## src/rtl/hf_conf_sequencer_if.sv

```systemverilog
// ARM-facing SPI lines plus the configuration outputs of hf_conf_sequencer.
interface hf_conf_sequencer_if;
  logic       spck;
  logic       mosi;
  logic       ncs;
  logic       miso;
  logic [7:0] conf_word;
  logic [2:0] major_mode;
  logic       switching;
  logic       cmd_err;

  modport master (
    output spck, mosi, ncs,
    input  miso, conf_word, major_mode, switching, cmd_err
  );

  modport slave (
    input  spck, mosi, ncs,
    output miso, conf_word, major_mode, switching, cmd_err
  );
endinterface

```

## src/rtl/hf_conf_sequencer.sv

```systemverilog
// Clocked SPI configuration receiver with a glitch-free major-mode guard interval.
// Optional readback of the active word on miso when HF_CONF_READBACK_EN is defined.
module hf_conf_sequencer #(
  parameter int unsigned GUARD_CYCLES    = 64,
  parameter logic [3:0]  CMD_SET_CONFREG = 4'b0001
) (
  input  logic               ck_1356meg,
  input  logic               reset,
  hf_conf_sequencer_if.slave spi
);

  localparam logic [7:0] GuardLoad = 8'(GUARD_CYCLES - 1);

  typedef enum logic [0:0] {StIdle, StGuard} state_e;

  // [0] first stage, [1] synchronised value, [2] previous synchronised value
  logic [2:0]  spck_q;
  logic [2:0]  ncs_q;
  logic [1:0]  mosi_q;
  logic [15:0] shift_q;
  logic [4:0]  bit_cnt_q;

  state_e      state_q;
  logic [7:0]  conf_q;
  logic [7:0]  pending_q;
  logic [7:0]  guard_q;
  logic [2:0]  major_q;
  logic        switching_q;
  logic        cmd_err_q;

  logic spck_rise, ncs_fall, ncs_rise, ncs_s;
  logic frame_ok, frame_err;
  logic [7:0] new_word;

  assign ncs_s     = ncs_q[1];
  assign spck_rise = spck_q[1] & ~spck_q[2];
  assign ncs_fall  = ~ncs_q[1] & ncs_q[2];
  assign ncs_rise  = ncs_q[1] & ~ncs_q[2];
  assign new_word  = shift_q[7:0];
  assign frame_ok  = ncs_rise && (bit_cnt_q == 5'd16) && (shift_q[15:12] == CMD_SET_CONFREG);
  assign frame_err = ncs_rise && !frame_ok;

  // ncs flops reset high so an idle-high chip select does not look like a frame end.
  always_ff @(posedge ck_1356meg or posedge reset) begin
    if (reset) begin
      spck_q <= 3'b000;
      ncs_q  <= 3'b111;
      mosi_q <= 2'b00;
    end else begin
      spck_q <= {spck_q[1:0], spi.spck};
      ncs_q  <= {ncs_q[1:0], spi.ncs};
      mosi_q <= {mosi_q[0], spi.mosi};
    end
  end

  always_ff @(posedge ck_1356meg or posedge reset) begin
    if (reset) begin
      shift_q   <= 16'h0000;
      bit_cnt_q <= 5'd0;
    end else if (ncs_fall) begin
      bit_cnt_q <= 5'd0;
    end else if (spck_rise && !ncs_s) begin
      shift_q   <= {shift_q[14:0], mosi_q[1]};
      bit_cnt_q <= (bit_cnt_q == 5'd31) ? bit_cnt_q : bit_cnt_q + 5'd1;
    end
  end

  always_ff @(posedge ck_1356meg or posedge reset) begin
    if (reset) begin
      state_q     <= StIdle;
      conf_q      <= 8'hE0;
      pending_q   <= 8'h00;
      guard_q     <= 8'd0;
      major_q     <= 3'b111;
      switching_q <= 1'b0;
      cmd_err_q   <= 1'b0;
    end else begin
      cmd_err_q <= frame_err;
      case (state_q)
        StIdle: begin
          if (frame_ok) begin
            if (new_word[7:5] == conf_q[7:5]) begin
              conf_q <= new_word;
            end else begin
              pending_q   <= new_word;
              guard_q     <= GuardLoad;
              major_q     <= 3'b111;
              switching_q <= 1'b1;
              state_q     <= StGuard;
            end
          end
        end
        StGuard: begin
          // A fresh frame restarts the whole guard, even if it returns to the old mode.
          if (frame_ok) begin
            pending_q <= new_word;
            guard_q   <= GuardLoad;
          end else if (guard_q == 8'd0) begin
            conf_q      <= pending_q;
            major_q     <= pending_q[7:5];
            switching_q <= 1'b0;
            state_q     <= StIdle;
          end else begin
            guard_q <= guard_q - 8'd1;
          end
        end
        default: state_q <= StIdle;
      endcase
    end
  end

  assign spi.conf_word  = conf_q;
  assign spi.major_mode = major_q;
  assign spi.switching  = switching_q;
  assign spi.cmd_err    = cmd_err_q;

`ifdef HF_CONF_READBACK_EN
  logic        spck_fall;
  logic [15:0] rb_load;
  logic [15:0] rb_q;
  logic        miso_q;

  assign spck_fall = ~spck_q[1] & spck_q[2];
  assign rb_load   = {4'b0001, 4'b0000, conf_q};

  // MSB is presented at frame start so it is valid before the first spck rise.
  always_ff @(posedge ck_1356meg or posedge reset) begin
    if (reset) begin
      rb_q   <= 16'h0000;
      miso_q <= 1'b0;
    end else if (ncs_fall) begin
      miso_q <= rb_load[15];
      rb_q   <= {rb_load[14:0], 1'b0};
    end else if (ncs_s) begin
      miso_q <= 1'b0;
    end else if (spck_fall) begin
      miso_q <= rb_q[15];
      rb_q   <= {rb_q[14:0], 1'b0};
    end
  end

  assign spi.miso = miso_q;
`else
  assign spi.miso = 1'b0;
`endif

endmodule

```

## src/flat_wrapper.sv

```systemverilog
// flat-port wrapper written by rule: the top's interface ports become plain ports
module hf_conf_sequencer_flat 
#(
  parameter int unsigned GUARD_CYCLES    = 64,
  parameter logic [3:0]  CMD_SET_CONFREG = 4'b0001
)
  (ck_1356meg, reset, spi_spck, spi_mosi, spi_ncs, spi_miso, spi_conf_word, spi_major_mode, spi_switching, spi_cmd_err);
  hf_conf_sequencer_if spi_i ();
  input  logic ck_1356meg;
  input  logic reset;
  input wire logic [$bits(spi_i.spck)-1:0] spi_spck;
  input wire logic [$bits(spi_i.mosi)-1:0] spi_mosi;
  input wire logic [$bits(spi_i.ncs)-1:0] spi_ncs;
  output wire logic [$bits(spi_i.miso)-1:0] spi_miso;
  output wire logic [$bits(spi_i.conf_word)-1:0] spi_conf_word;
  output wire logic [$bits(spi_i.major_mode)-1:0] spi_major_mode;
  output wire logic [$bits(spi_i.switching)-1:0] spi_switching;
  output wire logic [$bits(spi_i.cmd_err)-1:0] spi_cmd_err;
  assign spi_i.spck = spi_spck;
  assign spi_i.mosi = spi_mosi;
  assign spi_i.ncs = spi_ncs;
  assign spi_miso = spi_i.miso;
  assign spi_conf_word = spi_i.conf_word;
  assign spi_major_mode = spi_i.major_mode;
  assign spi_switching = spi_i.switching;
  assign spi_cmd_err = spi_i.cmd_err;
  hf_conf_sequencer #(.GUARD_CYCLES(GUARD_CYCLES), .CMD_SET_CONFREG(CMD_SET_CONFREG)) u_core (.ck_1356meg(ck_1356meg), .reset(reset), .spi(spi_i));
endmodule
```

## config.mk

```make
export PLATFORM = ihp-sg13g2
export DESIGN_NAME = hf_conf_sequencer_flat
export DESIGN_NICKNAME = d
export VERILOG_FILES = /design/src/rtl/hf_conf_sequencer_if.sv /design/src/rtl/hf_conf_sequencer.sv /design/src/flat_wrapper.sv
export SDC_FILE = /design/constraint.sdc
export NUM_CORES = 1
export LEC_CHECK = 0
export BUFFER_PORTS_ARGS = -buffer_cell sg13g2_buf_2
export CAP_MARGIN = 0
export CORE_MARGIN = 17
export CORE_UTILIZATION = 55
export CTS_CLUSTER_DIAMETER = 100
export CTS_CLUSTER_SIZE = 8
export DETAILED_ROUTE_END_ITERATION = 8
export PLACE_DENSITY = 0.77
export REMOVE_ABC_BUFFERS = 1
export SLEW_MARGIN = 20
export SYNTH_ARGS = -nofsm -noshare
export SYNTH_HDL_FRONTEND = slang
export SYNTH_SLANG_ARGS = --single-unit
```

## constraint.sdc

```tcl
create_clock -name ck_1356meg -period 3 [get_ports ck_1356meg]
set_input_delay 0.3 -clock ck_1356meg [delete_from_list [all_inputs] [get_ports ck_1356meg]]
set_output_delay 0.3 -clock ck_1356meg [all_outputs]
set_load 0.05 [all_outputs]
```

# Word-level counts from Yosys, hierarchy flattened
# Index checks and enable logic that the tools add are counted.
dict set report op_classes {
  add_sub_neg 2
  n_eq_ne 12
  muxes 32
  bitwise 8
  n_reduce_logical 14
}
# cell n
set ops {}
lappend ops {{two-way mux 8 bit} 11}
lappend ops {{one-hot mux 8 bit (2 select lines)} 3}
lappend ops {{two-way mux 5 bit} 3}
lappend ops {{two-way mux 3 bit} 4}
lappend ops {{== test 5 bit (second input constant)} 2}
lappend ops {{logical NOT 8 bit} 1}
lappend ops {{two-way mux 1 bit} 8}
lappend ops {{!= test 2 bit (second input constant)} 4}
lappend ops {{AND reduction 4 bit} 2}
lappend ops {{subtractor 8 x 1 -> 8 bit (second input constant)} 1}
lappend ops {{!= test 2 x 1 -> 1 bit (second input constant)} 3}
lappend ops {{one-hot mux 3 bit (2 select lines)} 1}
lappend ops {{AND reduction 3 bit} 2}
lappend ops {{adder 5 x 1 -> 5 bit (second input constant)} 1}
lappend ops {{NOT 1 bit} 5}
lappend ops {{== test 4 x 1 -> 1 bit (second input constant)} 1}
lappend ops {{logical AND 1 bit} 4}
lappend ops {{one-hot mux 1 bit (2 select lines)} 2}
lappend ops {{AND reduction 2 bit} 2}
lappend ops {{AND 1 bit} 3}
lappend ops {{== test 3 bit} 1}
lappend ops {{!= test 3 bit (second input constant)} 1}
lappend ops {{logical NOT 1 bit} 2}
lappend ops {{nonzero test 2 bit} 1}
dict set report word_totals {
  ff_bits 59
  elab_cells 80
}

# Logic depth before layout (Yosys ltp)
# Gate-level depths: netlist of run 1.
dict set report logic_depth {
  depth_word 6
  mapped_depth 6
  depth_no_buf 4
}

# Worst setup path after synthesis of run 1
# OpenSTA, ideal clock, no wires.
dict set report synth_timing {
  path_type {register to register}
  from {register u_core.bit_cnt_q[1]}
  to {register u_core.conf_q[0], in the netlist u_core.spi.conf_word[0]}
  setup_time_ps 123
  arrival_ps 957
  path_slack_ps 1920
  path_stages_with_launch 7
  n_path_buf 2
  path_cell_list {dfrbpq_1 -> nor4_2 -> nand4_1 -> buf_4 -> mux2_1 -> buf_4 -> mux2_1}
}
dict set report synth_via {
  elab_chain_cells 5
}
# element line
set synth_lines {}
lappend synth_lines {{from (decl)} hf_conf_sequencer.sv:21} ;# logic [4:0] bit_cnt_q;
lappend synth_lines {{from (signal assigned)} hf_conf_sequencer.sv:64} ;# bit_cnt_q <= (bit_cnt_q == 5'd31) ? bit_cnt_q : bit_cnt_q + 5'd1;
lappend synth_lines {{== test 5 bit (*)} hf_conf_sequencer.sv:40} ;# assign frame_ok = ncs_rise && (bit_cnt_q == 5'd16) && (shift_q[15:12] == CMD_SET_CONFREG);
lappend synth_lines {{logical AND 1 bit (*) (2 in series)} hf_conf_sequencer.sv:40}
lappend synth_lines {{!= test 2 bit (no line) / != test 2 x 1 -> 1 bit (equally long branches)} -}
lappend synth_lines {{AND reduction 4 bit (no line) (*)} -}
lappend synth_lines {{to (signal assigned)} hf_conf_sequencer.sv:83} ;# conf_q <= new_word;
lappend synth_lines {{to (signal assigned)} hf_conf_sequencer.sv:99} ;# conf_q <= pending_q;
lappend synth_lines {{to (decl)} hf_conf_sequencer.sv:24} ;# logic [7:0] conf_q;
# Mark *: on every way between the ends. The rest lies on a longest branch, timed or not.
# A chain may end at the register's enable or synchronous reset.

# Final worst setup path of run 1
dict set report layout_timing {
  from {register u_core.bit_cnt_q[1]}
  to {register u_core.conf_q[7], in the netlist u_core.spi.conf_word[7]}
}
# The elaborated chain is that of the path after synthesis.

==> results.sh, run 1 <==
export IMPL_synth_area_um2=4850
export IMPL_drive_gt1_share_pct=15.1
export IMPL_muxShareOfSynthArea_pct=14.6
export IMPL_min_path_type="primary input to register"
export IMPL_n_antenna_cell=0
export IMPL_ys_ff_latch=59
export IMPL_tns_ns=0
export IMPL_final_cells=272
export IMPL_clkSlewWorstSetupHoldPaths_ns=0.03
export IMPL_crit_fanout=8
export IMPL_synth_compound_area_share_pct=9.09
export IMPL_routedWlPerCell_um=25.2
export IMPL_drc=0
export IMPL_synth_avg_cell_area_um2=21.6
export IMPL_globalRouteOverflowTotal=0
export IMPL_slew_viol_final=0
export IMPL_cp_start_kind="register"
export IMPL_cts_sinks=59
export IMPL_io_buffer_count=17
export IMPL_ys_seq_area_share_pct=59.6
export IMPL_postLayoutCoreUtil_pct=64.4
export IMPL_placed_cells=250
export IMPL_nets=274
export IMPL_wirelength_um=6870
export IMPL_p_leak_uw=0.226
export IMPL_synth_cell_types=31
export IMPL_hold_viol=0
export IMPL_violations="fanout limit"
export IMPL_cts_buffers=17
export IMPL_initial_core_util_pct=57.1
export IMPL_setup_viol=0
export IMPL_clk_root_buffer_cell="buf_4"
export IMPL_timing_final_crit_share_pct=47.2
export IMPL_layout_setup_ws_ns=1.58
export IMPL_grt_max_degree=17
export IMPL_clk_latency_ns=0.33
export IMPL_pre_cts_ws_ns=1.57
export IMPL_gp_congestion=0.481
export IMPL_cts_setup_buffers=0
export IMPL_synth_simple_area_share_pct=11.1
export IMPL_initialDrtViolationCount=53
export IMPL_first_pass_iters=4
export IMPL_io_pins=19
export IMPL_max_freq_ghz=0.706
export IMPL_powerDensity_nw_per_um2=330
export IMPL_grt_pass1_vias=1881
export IMPL_clock_skew_ns=0.00309
export IMPL_synth_comb_area_leader="multiplexers"
export IMPL_cts_tree="built"
export IMPL_cts_resized=0
export IMPL_synthCells=225
export IMPL_hold_buffers=0
export IMPL_max_vdd_ir_drop_uv=1690
export IMPL_grt_pass1_wl_um=11300
export IMPL_antenna_found_initial=0
export IMPL_htreeDepth=4
export IMPL_relSlewSlack_pct=88.8
export IMPL_clockBufferDepth=2
export IMPL_syn_to_final_growth_pct=12.6
export IMPL_drv_cap=0
export IMPL_final_antenna_net_count=0
export IMPL_coreArea_um2=8490
export IMPL_routed_via_count=1787
export IMPL_worst_slew_pin_slew_ns=0.281
export IMPL_tap_cells=0
export IMPL_die_area_um2=16400
export IMPL_vias_per_cell=6.57
export IMPL_crit_type="register to register"
export IMPL_die_x_um=128
export IMPL_fill_cells=398
export IMPL_status="finished with violations"
export IMPL_rsz0062_at_grt="no"
export IMPL_post_route_min_period_ns=1.42
export IMPL_hpwl_um=4930
export IMPL_yosys_warnings=1
export IMPL_die_h_um=128
export IMPL_rows=24
export IMPL_crit_required_ns=3.21
export IMPL_synthXorXnorAreaFrac_pct=2.09
export IMPL_grt_use_total_pct=6.38
export IMPL_fanout_violations=1
export IMPL_cp_data_arrival_time_ns=1.63
export IMPL_cp_end_kind="register"
registers in the layout (all words and copies together), names as in the netlist, 2 cells and up:
register / flops
u_core.spck_q: 3
u_core.mosi_q: 2
u_core.pending_q: 8
u_core.ncs_q: 3
u_core.spi.major_mode: 3
u_core.shift_q: 16
u_core.guard_q: 8
u_core.bit_cnt_q: 5
u_core.spi.conf_word: 8
routing by layer:
layer / track usage, % / share of wire [%] / wire (um) / up-vias
Metal1: - / - / - / 932
Metal2: 15.5 / 51 / 3520 / 821
Metal3: 10.4 / 46 / 3170 / 34
Metal4: 0.232 / 2.5 / 175 / 0
Metal5: 0 / 0 / 0 / -
critical path: stages (launching register included):
cell and delay, ns:
dfrbpq_1 0.21, nor4_2 0.18, nand4_1 0.18, buf_1 0.19, mux2_1 0.32, mux2_1 0.21
cell type report:
type | count | area, um^2 | area share [%]
Sequential cell | 59 | 2890 | 52.9
Multi-Input combinational cell | 141 | 1790 | 32.8
Clock buffer | 17 | 392 | 7.17
Timing Repair Buffer | 33 | 270 | 4.95
Inverter | 16 | 87.1 | 1.59
Clock inverter | 5 | 27.2 | 0.498
Tie cell | 1 | 7.26 | 0.133
power breakdown:
part           switching (uW)  total, uW  internal (uW)
registers                18.6       1120           1100
logic                    26.0       56.5           30.4
clock network             223        629            406
Yosys cell counts:
| cell type | count | area (um^2) |
|---|---|---|
| inv_1 | 16 | 87.1 |
| nor2_1 | 8 | 58.1 |
| nor3_1 | 5 | 45.4 |
| mux2_1 | 39 | 708 |
| o21ai_1 | 16 | 145 |
| dfrbpq_1 | 59 | 2890 |
| a21o_1 | 5 | 63.5 |
| nor2_2 | 2 | 21.8 |
| nand4_1 | 2 | 21.8 |
| xnor2_1 | 4 | 58.1 |
| a21oi_1 | 18 | 163 |
| buf_2 | 2 | 18.1 |
| a221oi_1 | 4 | 58.1 |
| and3_1 | 1 | 12.7 |
| and2_1 | 7 | 63.5 |
| nand3b_1 | 1 | 12.7 |
| nand3_1 | 2 | 18.1 |
| nand2b_1 | 3 | 27.2 |
| buf_4 | 2 | 29.0 |
| nand2_1 | 3 | 21.8 |
| and4_1 | 2 | 29.0 |
| nor4_2 | 4 | 87.1 |
| nor2b_1 | 4 | 36.3 |
| buf_1 | 4 | 29.0 |
| xor2_1 | 3 | 43.5 |
| nor4_1 | 2 | 21.8 |
| nor3_2 | 1 | 16.3 |
| or2_1 | 1 | 9.07 |
| a22oi_1 | 1 | 10.8 |
| or3_1 | 3 | 38.1 |
| tielo | 1 | 7.26 |
placed cells by master (no fill, tap or decap):
cell type,Yosys,routed
buf_1,4,16
nor3_2,1,1
nand3_1,2,2
or3_1,3,3
nor2_1,8,8
mux2_1,39,39
nand2b_1,3,3
buf_4,2,1
and3_1,1,1
nor2b_1,4,4
buf_8,0,16
nand3b_1,1,1
nor3_1,5,5
xor2_1,3,3
a21o_1,5,5
o21ai_1,16,16
nand4_1,2,2
inv_1,16,21
nor2_2,2,2
and2_1,7,7
nor4_1,2,2
xnor2_1,4,4
tielo,1,1
a21oi_1,18,18
nor4_2,4,4
buf_2,2,17
a221oi_1,4,4
a22oi_1,1,1
or2_1,1,1
nand2_1,3,3
and4_1,2,2
dfrbpq_1,59,59
stage by stage:
step                instance area (um^2)  hold slack [ns]  power [uW]
floorplan                           4780            0.184        1170
global placement                    5050            0.184        1190
detailed placement                  5050            0.187        1190
CTS                                 5460           0.0433        1820
global route                        5460           0.0214        1860
finish                              5460           0.0546        1810
final timing paths:
kind	slack, ns	to	cells past startpoint	from
setup / recovery	1.58	u_core.spi.conf_word[7]$_DFFE_PP1P_	5	u_core.bit_cnt_q[1]$_DFFE_PP0P_
hold / removal	0.05	u_core.mosi_q[0]$_DFF_PP0_	1	spi_mosi
setup reg to reg	1.58	u_core.spi.conf_word[7]$_DFFE_PP1P_	5	u_core.bit_cnt_q[1]$_DFFE_PP0P_
hold reg to reg	0.19	u_core.spck_q[1]$_DFF_PP0_	0	u_core.spck_q[0]$_DFF_PP0_
max in group asynchronous	1.98	u_core.pending_q[4]$_DFFE_PP0P_	5	reset
min in group asynchronous	0.27	u_core.spck_q[0]$_DFF_PP0_	2	reset
cells by family (layout without fill, tap and decap cells):
| logic type | count (synthesis) | count (layout) |
|---|---|---|
| AND/OR/NAND/NOR | 51 | 51 |
| other | 1 | 1 |
| flip-flops | 59 | 59 |
| AO/OA/AOI/OAI | 44 | 44 |
| buffers and inverters | 24 | 71 |
| XOR/XNOR | 7 | 7 |
| multiplexers | 39 | 39 |
Note: power is estimated with default switching activity, not from simulation.
==> run 2: changes to the inputs <==
--- a/config.mk
+++ b/config.mk
@@ -5,10 +5,11 @@
 export SDC_FILE = /design/constraint.sdc
 export NUM_CORES = 1
 export LEC_CHECK = 0
+export ABC_AREA = 1
 export BUFFER_PORTS_ARGS = -buffer_cell sg13g2_buf_2
 export CAP_MARGIN = 0
 export CORE_MARGIN = 17
-export CORE_UTILIZATION = 55
+export CORE_UTILIZATION = 53
 export CTS_CLUSTER_DIAMETER = 100
 export CTS_CLUSTER_SIZE = 8
 export DETAILED_ROUTE_END_ITERATION = 8
==> constraint.sdc (replaced) <==
create_clock -name ck_1356meg -period 1.3 [get_ports ck_1356meg]
set_input_delay 0.13 -clock ck_1356meg [delete_from_list [all_inputs] [get_ports ck_1356meg]]
set_output_delay 0.13 -clock ck_1356meg [all_outputs]
set_load 0.05 [all_outputs]
==> results.sh, run 2 <==
export IMPL_timing_final_crit_share_pct=97.0
export IMPL_die_area_um2=16300
export IMPL_postLayoutCoreUtil_pct=65.1
export IMPL_fanout_violations=1
export IMPL_initial_core_util_pct=55.3
export IMPL_clkSlewWorstSetupHoldPaths_ns=0.03
export IMPL_yosysTopAreaCellShare_pct=61.9
export IMPL_cp_start_kind="register"
export IMPL_grt_use_total_pct=6.18
export IMPL_clk_root_buffer_cell="buf_4"
export IMPL_globalRouteOverflowTotal=0
export IMPL_nets=351
export IMPL_htreeDepth=4
export IMPL_max_vdd_ir_drop_uv=4430
export IMPL_clock_skew_ns=0.00474
export IMPL_ys_flop_type="dfrbpq_1"
export IMPL_drc=0
export IMPL_routed_via_count=1918
export IMPL_synth_cell_types=22
export IMPL_cts_sinks=59
export IMPL_drive_gt1_share_pct=14.0
export IMPL_gp_congestion=0.458
export IMPL_worst_slew_pin_slew_ns=0.209
export IMPL_crit_type="register to register"
export IMPL_ys_top_cells_by_area="dfrbpq_1 (62%), nand2_1 (11%), o21ai_1 (5.4%)"
export IMPL_regArea_um2=2890
export IMPL_yosys_area_top_type="dfrbpq_1"
export IMPL_vias_per_cell=5.50
export IMPL_cts_tree="built"
export IMPL_rows=24
export IMPL_max_freq_ghz=0.793
export IMPL_die_x_um=128
export IMPL_routedWlPerCell_um=18.9
export IMPL_crit_required_ns=1.51
export IMPL_largest_reg_flops=16
export IMPL_wirelength_um=6590
export IMPL_slew_viol_final=0
export IMPL_status="finished with violations"
export IMPL_grt_pass1_vias=2025
export IMPL_n_antenna_cell=0
export IMPL_synthCells=284
export IMPL_cp_data_arrival_time_ns=1.47
export IMPL_grt_max_degree=17
export IMPL_p_leak_uw=0.217
export IMPL_crit_fanout=5
export IMPL_synth_area_um2=4670
export IMPL_clk_latency_ns=0.33
export IMPL_coreArea_um2=8450
export IMPL_wl_metal3_um=2760
export IMPL_cp_end_kind="register"
export IMPL_first_pass_iters=4
export IMPL_layout_setup_ws_ns=0.0395
export IMPL_fill_cells=416
export IMPL_wl_metal2_um=3760
export IMPL_setup_viol=0
export IMPL_wl_metal4_um=66
export IMPL_io_pins=19
export IMPL_top_register="u_core.shift_q"
export IMPL_tap_cells=0
export IMPL_io_buffer_count=17
export IMPL_grt_pass1_wl_um=11200
export IMPL_relSlewSlack_pct=91.7
export IMPL_tns_ns=0
export IMPL_multi_input_area_um2=1500
export IMPL_layout_common_cells="nand2_1 (67), dfrbpq_1 (59), inv_1 (45)"
export IMPL_antenna_found_initial=0
export IMPL_cts_buffers=17
export IMPL_fin_total_pwr_uw=4270
export IMPL_final_antenna_net_count=0
export IMPL_hpwl_um=4820
export IMPL_syn_to_final_growth_pct=17.8
export IMPL_layout_commonest_cell="nand2_1"
export IMPL_yosysMostFrequentCell="nand2_1"
export IMPL_die_h_um=128
export IMPL_drv_cap=0
export IMPL_synth_avg_cell_area_um2=16.4
export IMPL_ys_seq_area_share_pct=61.9
export IMPL_hold_worst_slack_ns=0.136
export IMPL_ys_ff_latch=59
export IMPL_violations="fanout limit"
export IMPL_powerDensity_nw_per_um2=775
export IMPL_min_path_type="primary input to async pin"
export IMPL_hold_viol=0
export IMPL_pre_cts_ws_ns=0.0923
export IMPL_initialDrtViolationCount=83
export IMPL_ys_top_cells_by_count="nand2_1 (68), dfrbpq_1 (59), inv_1 (40), o21ai_1 (28), nor2_1 (19)"
export IMPL_post_route_min_period_ns=1.26
export IMPL_yosys_warnings=1
export IMPL_clockBufferDepth=2
## run 2: changes by cell type after synthesis, sizes merged, moves of 3 or more
cell	previous run	this run
nand2	3	70
mux2	39	0
nand3	2	16
inv	16	40
nor4	6	1
nor2	10	20
and2	7	1
xnor2	4	0
or3	3	0
o21ai	16	28
a221oi	4	0
## run 2: metrics by stage
stage                     area [um^2]  std cells
after floorplan                  4610        276
after global placement           4990        319
after detailed placement         4990        319
after CTS                        5460        344
after global routing             5500        349
final                            5500        349
## run 2: logic make-up after synthesis
family	count (synthesis)	synth area share, %
compound gates	48	9.56
xor+xnor	3	0.933
buf+inv	48	5.99
flops	59	61.9
other cells	1	0.155
simple gates	125	21.5
## run 2: final cells by class
type | instances | area share [%]
multi-input combinational | 176 | 27.2
tie | 1 | 0.132
timing repair buffer | 51 | 8.58
clock inverter | 5 | 0.495
clock buffer | 17 | 7.12
inverter | 40 | 3.96
sequential | 59 | 52.5
## run 2: final timing paths
| path | startpoint | to | slack, ns | depth (start not counted) |
|---|---|---|---|---|
| max | u_core.guard_q[1]$_DFFE_PP0P_ | u_core.spi.conf_word[3]$_DFFE_PP0P_ | 0.04 | 9 |
| min | reset | u_core.spck_q[0]$_DFF_PP0_ | 0.14 | 2 |
| max reg2reg | u_core.guard_q[1]$_DFFE_PP0P_ | u_core.spi.conf_word[3]$_DFFE_PP0P_ | 0.04 | 9 |
| min reg2reg | u_core.ncs_q[0]$_DFF_PP1_ | u_core.ncs_q[1]$_DFF_PP1_ | 0.19 | 0 |
| max in group asynchronous | reset | u_core.shift_q[14]$_DFFE_PP0P_ | 0.82 | 4 |
| min in group ck_1356meg | u_core.ncs_q[0]$_DFF_PP1_ | u_core.ncs_q[1]$_DFF_PP1_ | 0.19 | 0 |
## run 2: critical path, stage by stage (launching register included)
cell      delay [ns]
dfrbpq_1        0.21
nor2_2          0.08
nand4_1         0.16
nor3_2          0.12
nand3_1         0.16
buf_1           0.11
nand2_2         0.06
buf_2           0.11
nand3_1         0.08
nand2_1         0.05
## run 2: power breakdown
group          switching, uW  internal, uW  total [uW]
clock network            512           936        1450
logic                    114          68.7         183
registers               40.6          2590        2630
total                    666          3600        4270
## run 2: per-layer routing
| metal | vias to the layer above | share of wire, % | global-route usage [%] |
|---|---|---|---|
| Metal1 | 1079 | - | - |
| Metal5 | - | 0 | 0 |
| Metal3 | 16 | 42 | 9.69 |
| Metal4 | 0 | 1.0 | 0 |
| Metal2 | 823 | 57 | 15.7 |
## run 2: repair_timing
item                                    in CTS  in global routing
gates resized for setup                      0                  3
endpoints found under the setup margin       0                 19
endpoints found under the hold margin        3                  0
setup buffers                                0                  5
hold buffers                                 3                  0
==> run 3: changes to the inputs <==
--- a/config.mk
+++ b/config.mk
@@ -14,7 +14,6 @@
 export CTS_CLUSTER_SIZE = 8
 export DETAILED_ROUTE_END_ITERATION = 8
 export PLACE_DENSITY = 0.77
-export REMOVE_ABC_BUFFERS = 1
 export SLEW_MARGIN = 20
 export SYNTH_ARGS = -nofsm -noshare
 export SYNTH_HDL_FRONTEND = slang
==> results.sh, run 3 (synthesis gave the netlist of run 2 again) <==
export IMPL_rsz0062_at_grt="yes"
export IMPL_vias_per_cell=5.61
export IMPL_pwr_share_comb_pct=4.2
export IMPL_layout_setup_ws_ns=0.110
export IMPL_gp_congestion=0.459
export IMPL_status="finished with violations"
export IMPL_fanout_violations=1
export IMPL_syn_num_nets=289
export IMPL_timing_final_crit_share_pct=91.6
export IMPL_wirelength_um=6680
export IMPL_clock_skew_ns=0.00323
export IMPL_cp_data_arrival_time_ns=1.40
export IMPL_powerDensity_nw_per_um2=773
export IMPL_cp_start_kind="register"
export IMPL_drc=0
export IMPL_io_buffer_count=17
export IMPL_max_freq_ghz=0.840
export IMPL_initial_core_util_pct=55.3
export IMPL_drv_cap=0
export IMPL_antenna_found_initial=0
export IMPL_min_path_type="primary input to async pin"
export IMPL_layout_common_cells="nand2_1 (64), dfrbpq_1 (57), inv_1 (44)"
export IMPL_first_pass_iters=4
export IMPL_slew_viol_final=0
export IMPL_n_antenna_cell=0
export IMPL_grt_pass1_vias=2005
export IMPL_intPower_uw=3600
export IMPL_initialDrtViolationCount=112
export IMPL_fill_cells=428
export IMPL_max_vdd_ir_drop_uv=6130
export IMPL_die_x_um=128
export IMPL_relSlewSlack_pct=90.9
export IMPL_globalRouteOverflowTotal=0
export IMPL_p_sw_uw=652
export IMPL_clk_root_buffer_cell="buf_4"
export IMPL_nets=352
export IMPL_post_route_min_period_ns=1.19
export IMPL_cts_buffers=17
export IMPL_clockBufferDepth=2
export IMPL_hold_worst_slack_ns=0.134
export IMPL_cts_tree="built"
export IMPL_routed_via_count=1964
export IMPL_crit_type="register to register"
export IMPL_hpwl_um=4850
export IMPL_grt_max_degree=17
export IMPL_cts_sinks=59
export IMPL_hold_viol=0
export IMPL_clkSlewWorstSetupHoldPaths_ns=0.03
export IMPL_routedWlPerCell_um=19.1
export IMPL_htreeDepth=4
export IMPL_layout_commonest_cell="nand2_1"
export IMPL_cp_end_kind="register"
export IMPL_coreArea_um2=8450
export IMPL_violations="fanout limit"
export IMPL_pre_cts_ws_ns=0.0625
export IMPL_top_register="u_core.shift_q"
export IMPL_rows=24
export IMPL_io_pins=19
export IMPL_p_sw_share_pct=15.4
export IMPL_worst_slew_pin_slew_ns=0.229
export IMPL_die_area_um2=16300
export IMPL_largest_reg_flops=16
export IMPL_setup_viol=0
export IMPL_crit_required_ns=1.51
export IMPL_seq_power_share_pct=62.0
export IMPL_final_antenna_net_count=0
export IMPL_p_leak_uw=0.214
export IMPL_grt_use_total_pct=6.24
export IMPL_grt_pass1_wl_um=11300
export IMPL_clk_latency_ns=0.33
export IMPL_crit_fanout=7
export IMPL_drive_gt1_share_pct=14.9
export IMPL_die_h_um=128
export IMPL_syn_to_final_growth_pct=17.8
export IMPL_tap_cells=0
export IMPL_pwr_share_clk_pct=33.8
[run 3: changes by cell type in the layout (fill, tap and decap cells not counted)]
cell,before,now
buf_4,3,2
inv_1,45,44
dfrbpq_1,59,57
buf_1,21,25
dfrbpq_2,0,2
nand2_1,67,64
inv_2,0,1
buf_2,24,23
buf_8,17,16
nand2_2,3,6
[run 3: power by group through the flow]
stage | logic (uW) | registers, uW | clock network (uW)
after detailed placement | 171 | 2660 | 0
after global routing | 204 | 2640 | 1540
final | 179 | 2630 | 1430
after floorplan | 126 | 2650 | 0
after global placement | 169 | 2650 | 0
after CTS | 180 | 2630 | 1460
[run 3: what timing repair did]
item | 4_1_cts | 5_1_grt
setup buffers | 0 | 5
hold buffers | 3 | 0
endpoints found under the setup margin | 0 | 21
resized for setup | 0 | 11
endpoints found under the hold margin | 3 | 0
[run 3: stage by stage]
step	TNS, ns	util, %	instance area [um^2]	power, uW	cells
3_3_place_gp	0	58.8	4960	2820	320
3_5_place_dp	0	58.8	4960	2830	320
5_1_grt	-0.125	65.1	5500	4390	350
2_1_floorplan	0	-	4670	2770	284
4_1_cts	0	64.3	5430	4270	345
6_report	0	65.1	5500	4250	350
[run 3: final timing paths]
| check | depth (start not counted) | endpoint | slack (ns) | start |
|---|---|---|---|---|
| min reg2reg | 0 | u_core.mosi_q[1]$_DFF_PP0_ | 0.19 | u_core.mosi_q[0]$_DFF_PP0_ |
| max reg2reg | 8 | u_core.guard_q[6]$_DFFE_PP0P_ | 0.11 | u_core.guard_q[1]$_DFFE_PP0P_ |
| min in group ck_1356meg | 0 | u_core.mosi_q[1]$_DFF_PP0_ | 0.19 | u_core.mosi_q[0]$_DFF_PP0_ |
| max in group asynchronous | 4 | u_core.shift_q[0]$_DFFE_PP0P_ | 0.84 | reset |
| min | 3 | u_core.guard_q[6]$_DFFE_PP0P_ | 0.13 | reset |
| max | 8 | u_core.guard_q[6]$_DFFE_PP0P_ | 0.11 | u_core.guard_q[1]$_DFFE_PP0P_ |
[run 3: final cells by class]
cell class                      count  area (um^2)  area share, %
Clock buffer                       17          392           7.13
Inverter                           40          220           3.99
Timing Repair Buffer               52          454           8.25
Tie cell                            1         7.26          0.132
Clock inverter                      5         27.2          0.495
Sequential cell                    59         2890           52.6
Multi-Input combinational cell    176         1510           27.4
[run 3: layer usage]
layer	GRT usage, %	wire, um
Metal2	15.9	3660
Metal5	0	0
Metal4	0	93
Metal3	9.73	2920
[run 3: worst max-delay path, cell delays in order (launching register included)]
cell      delay (ns)
dfrbpq_2        0.19
nor2_2          0.08
nand4_1         0.14
nor3_2          0.14
nand3_1         0.17
nand3_1         0.13
buf_4           0.14
nand2_2         0.05
nand2_1         0.03
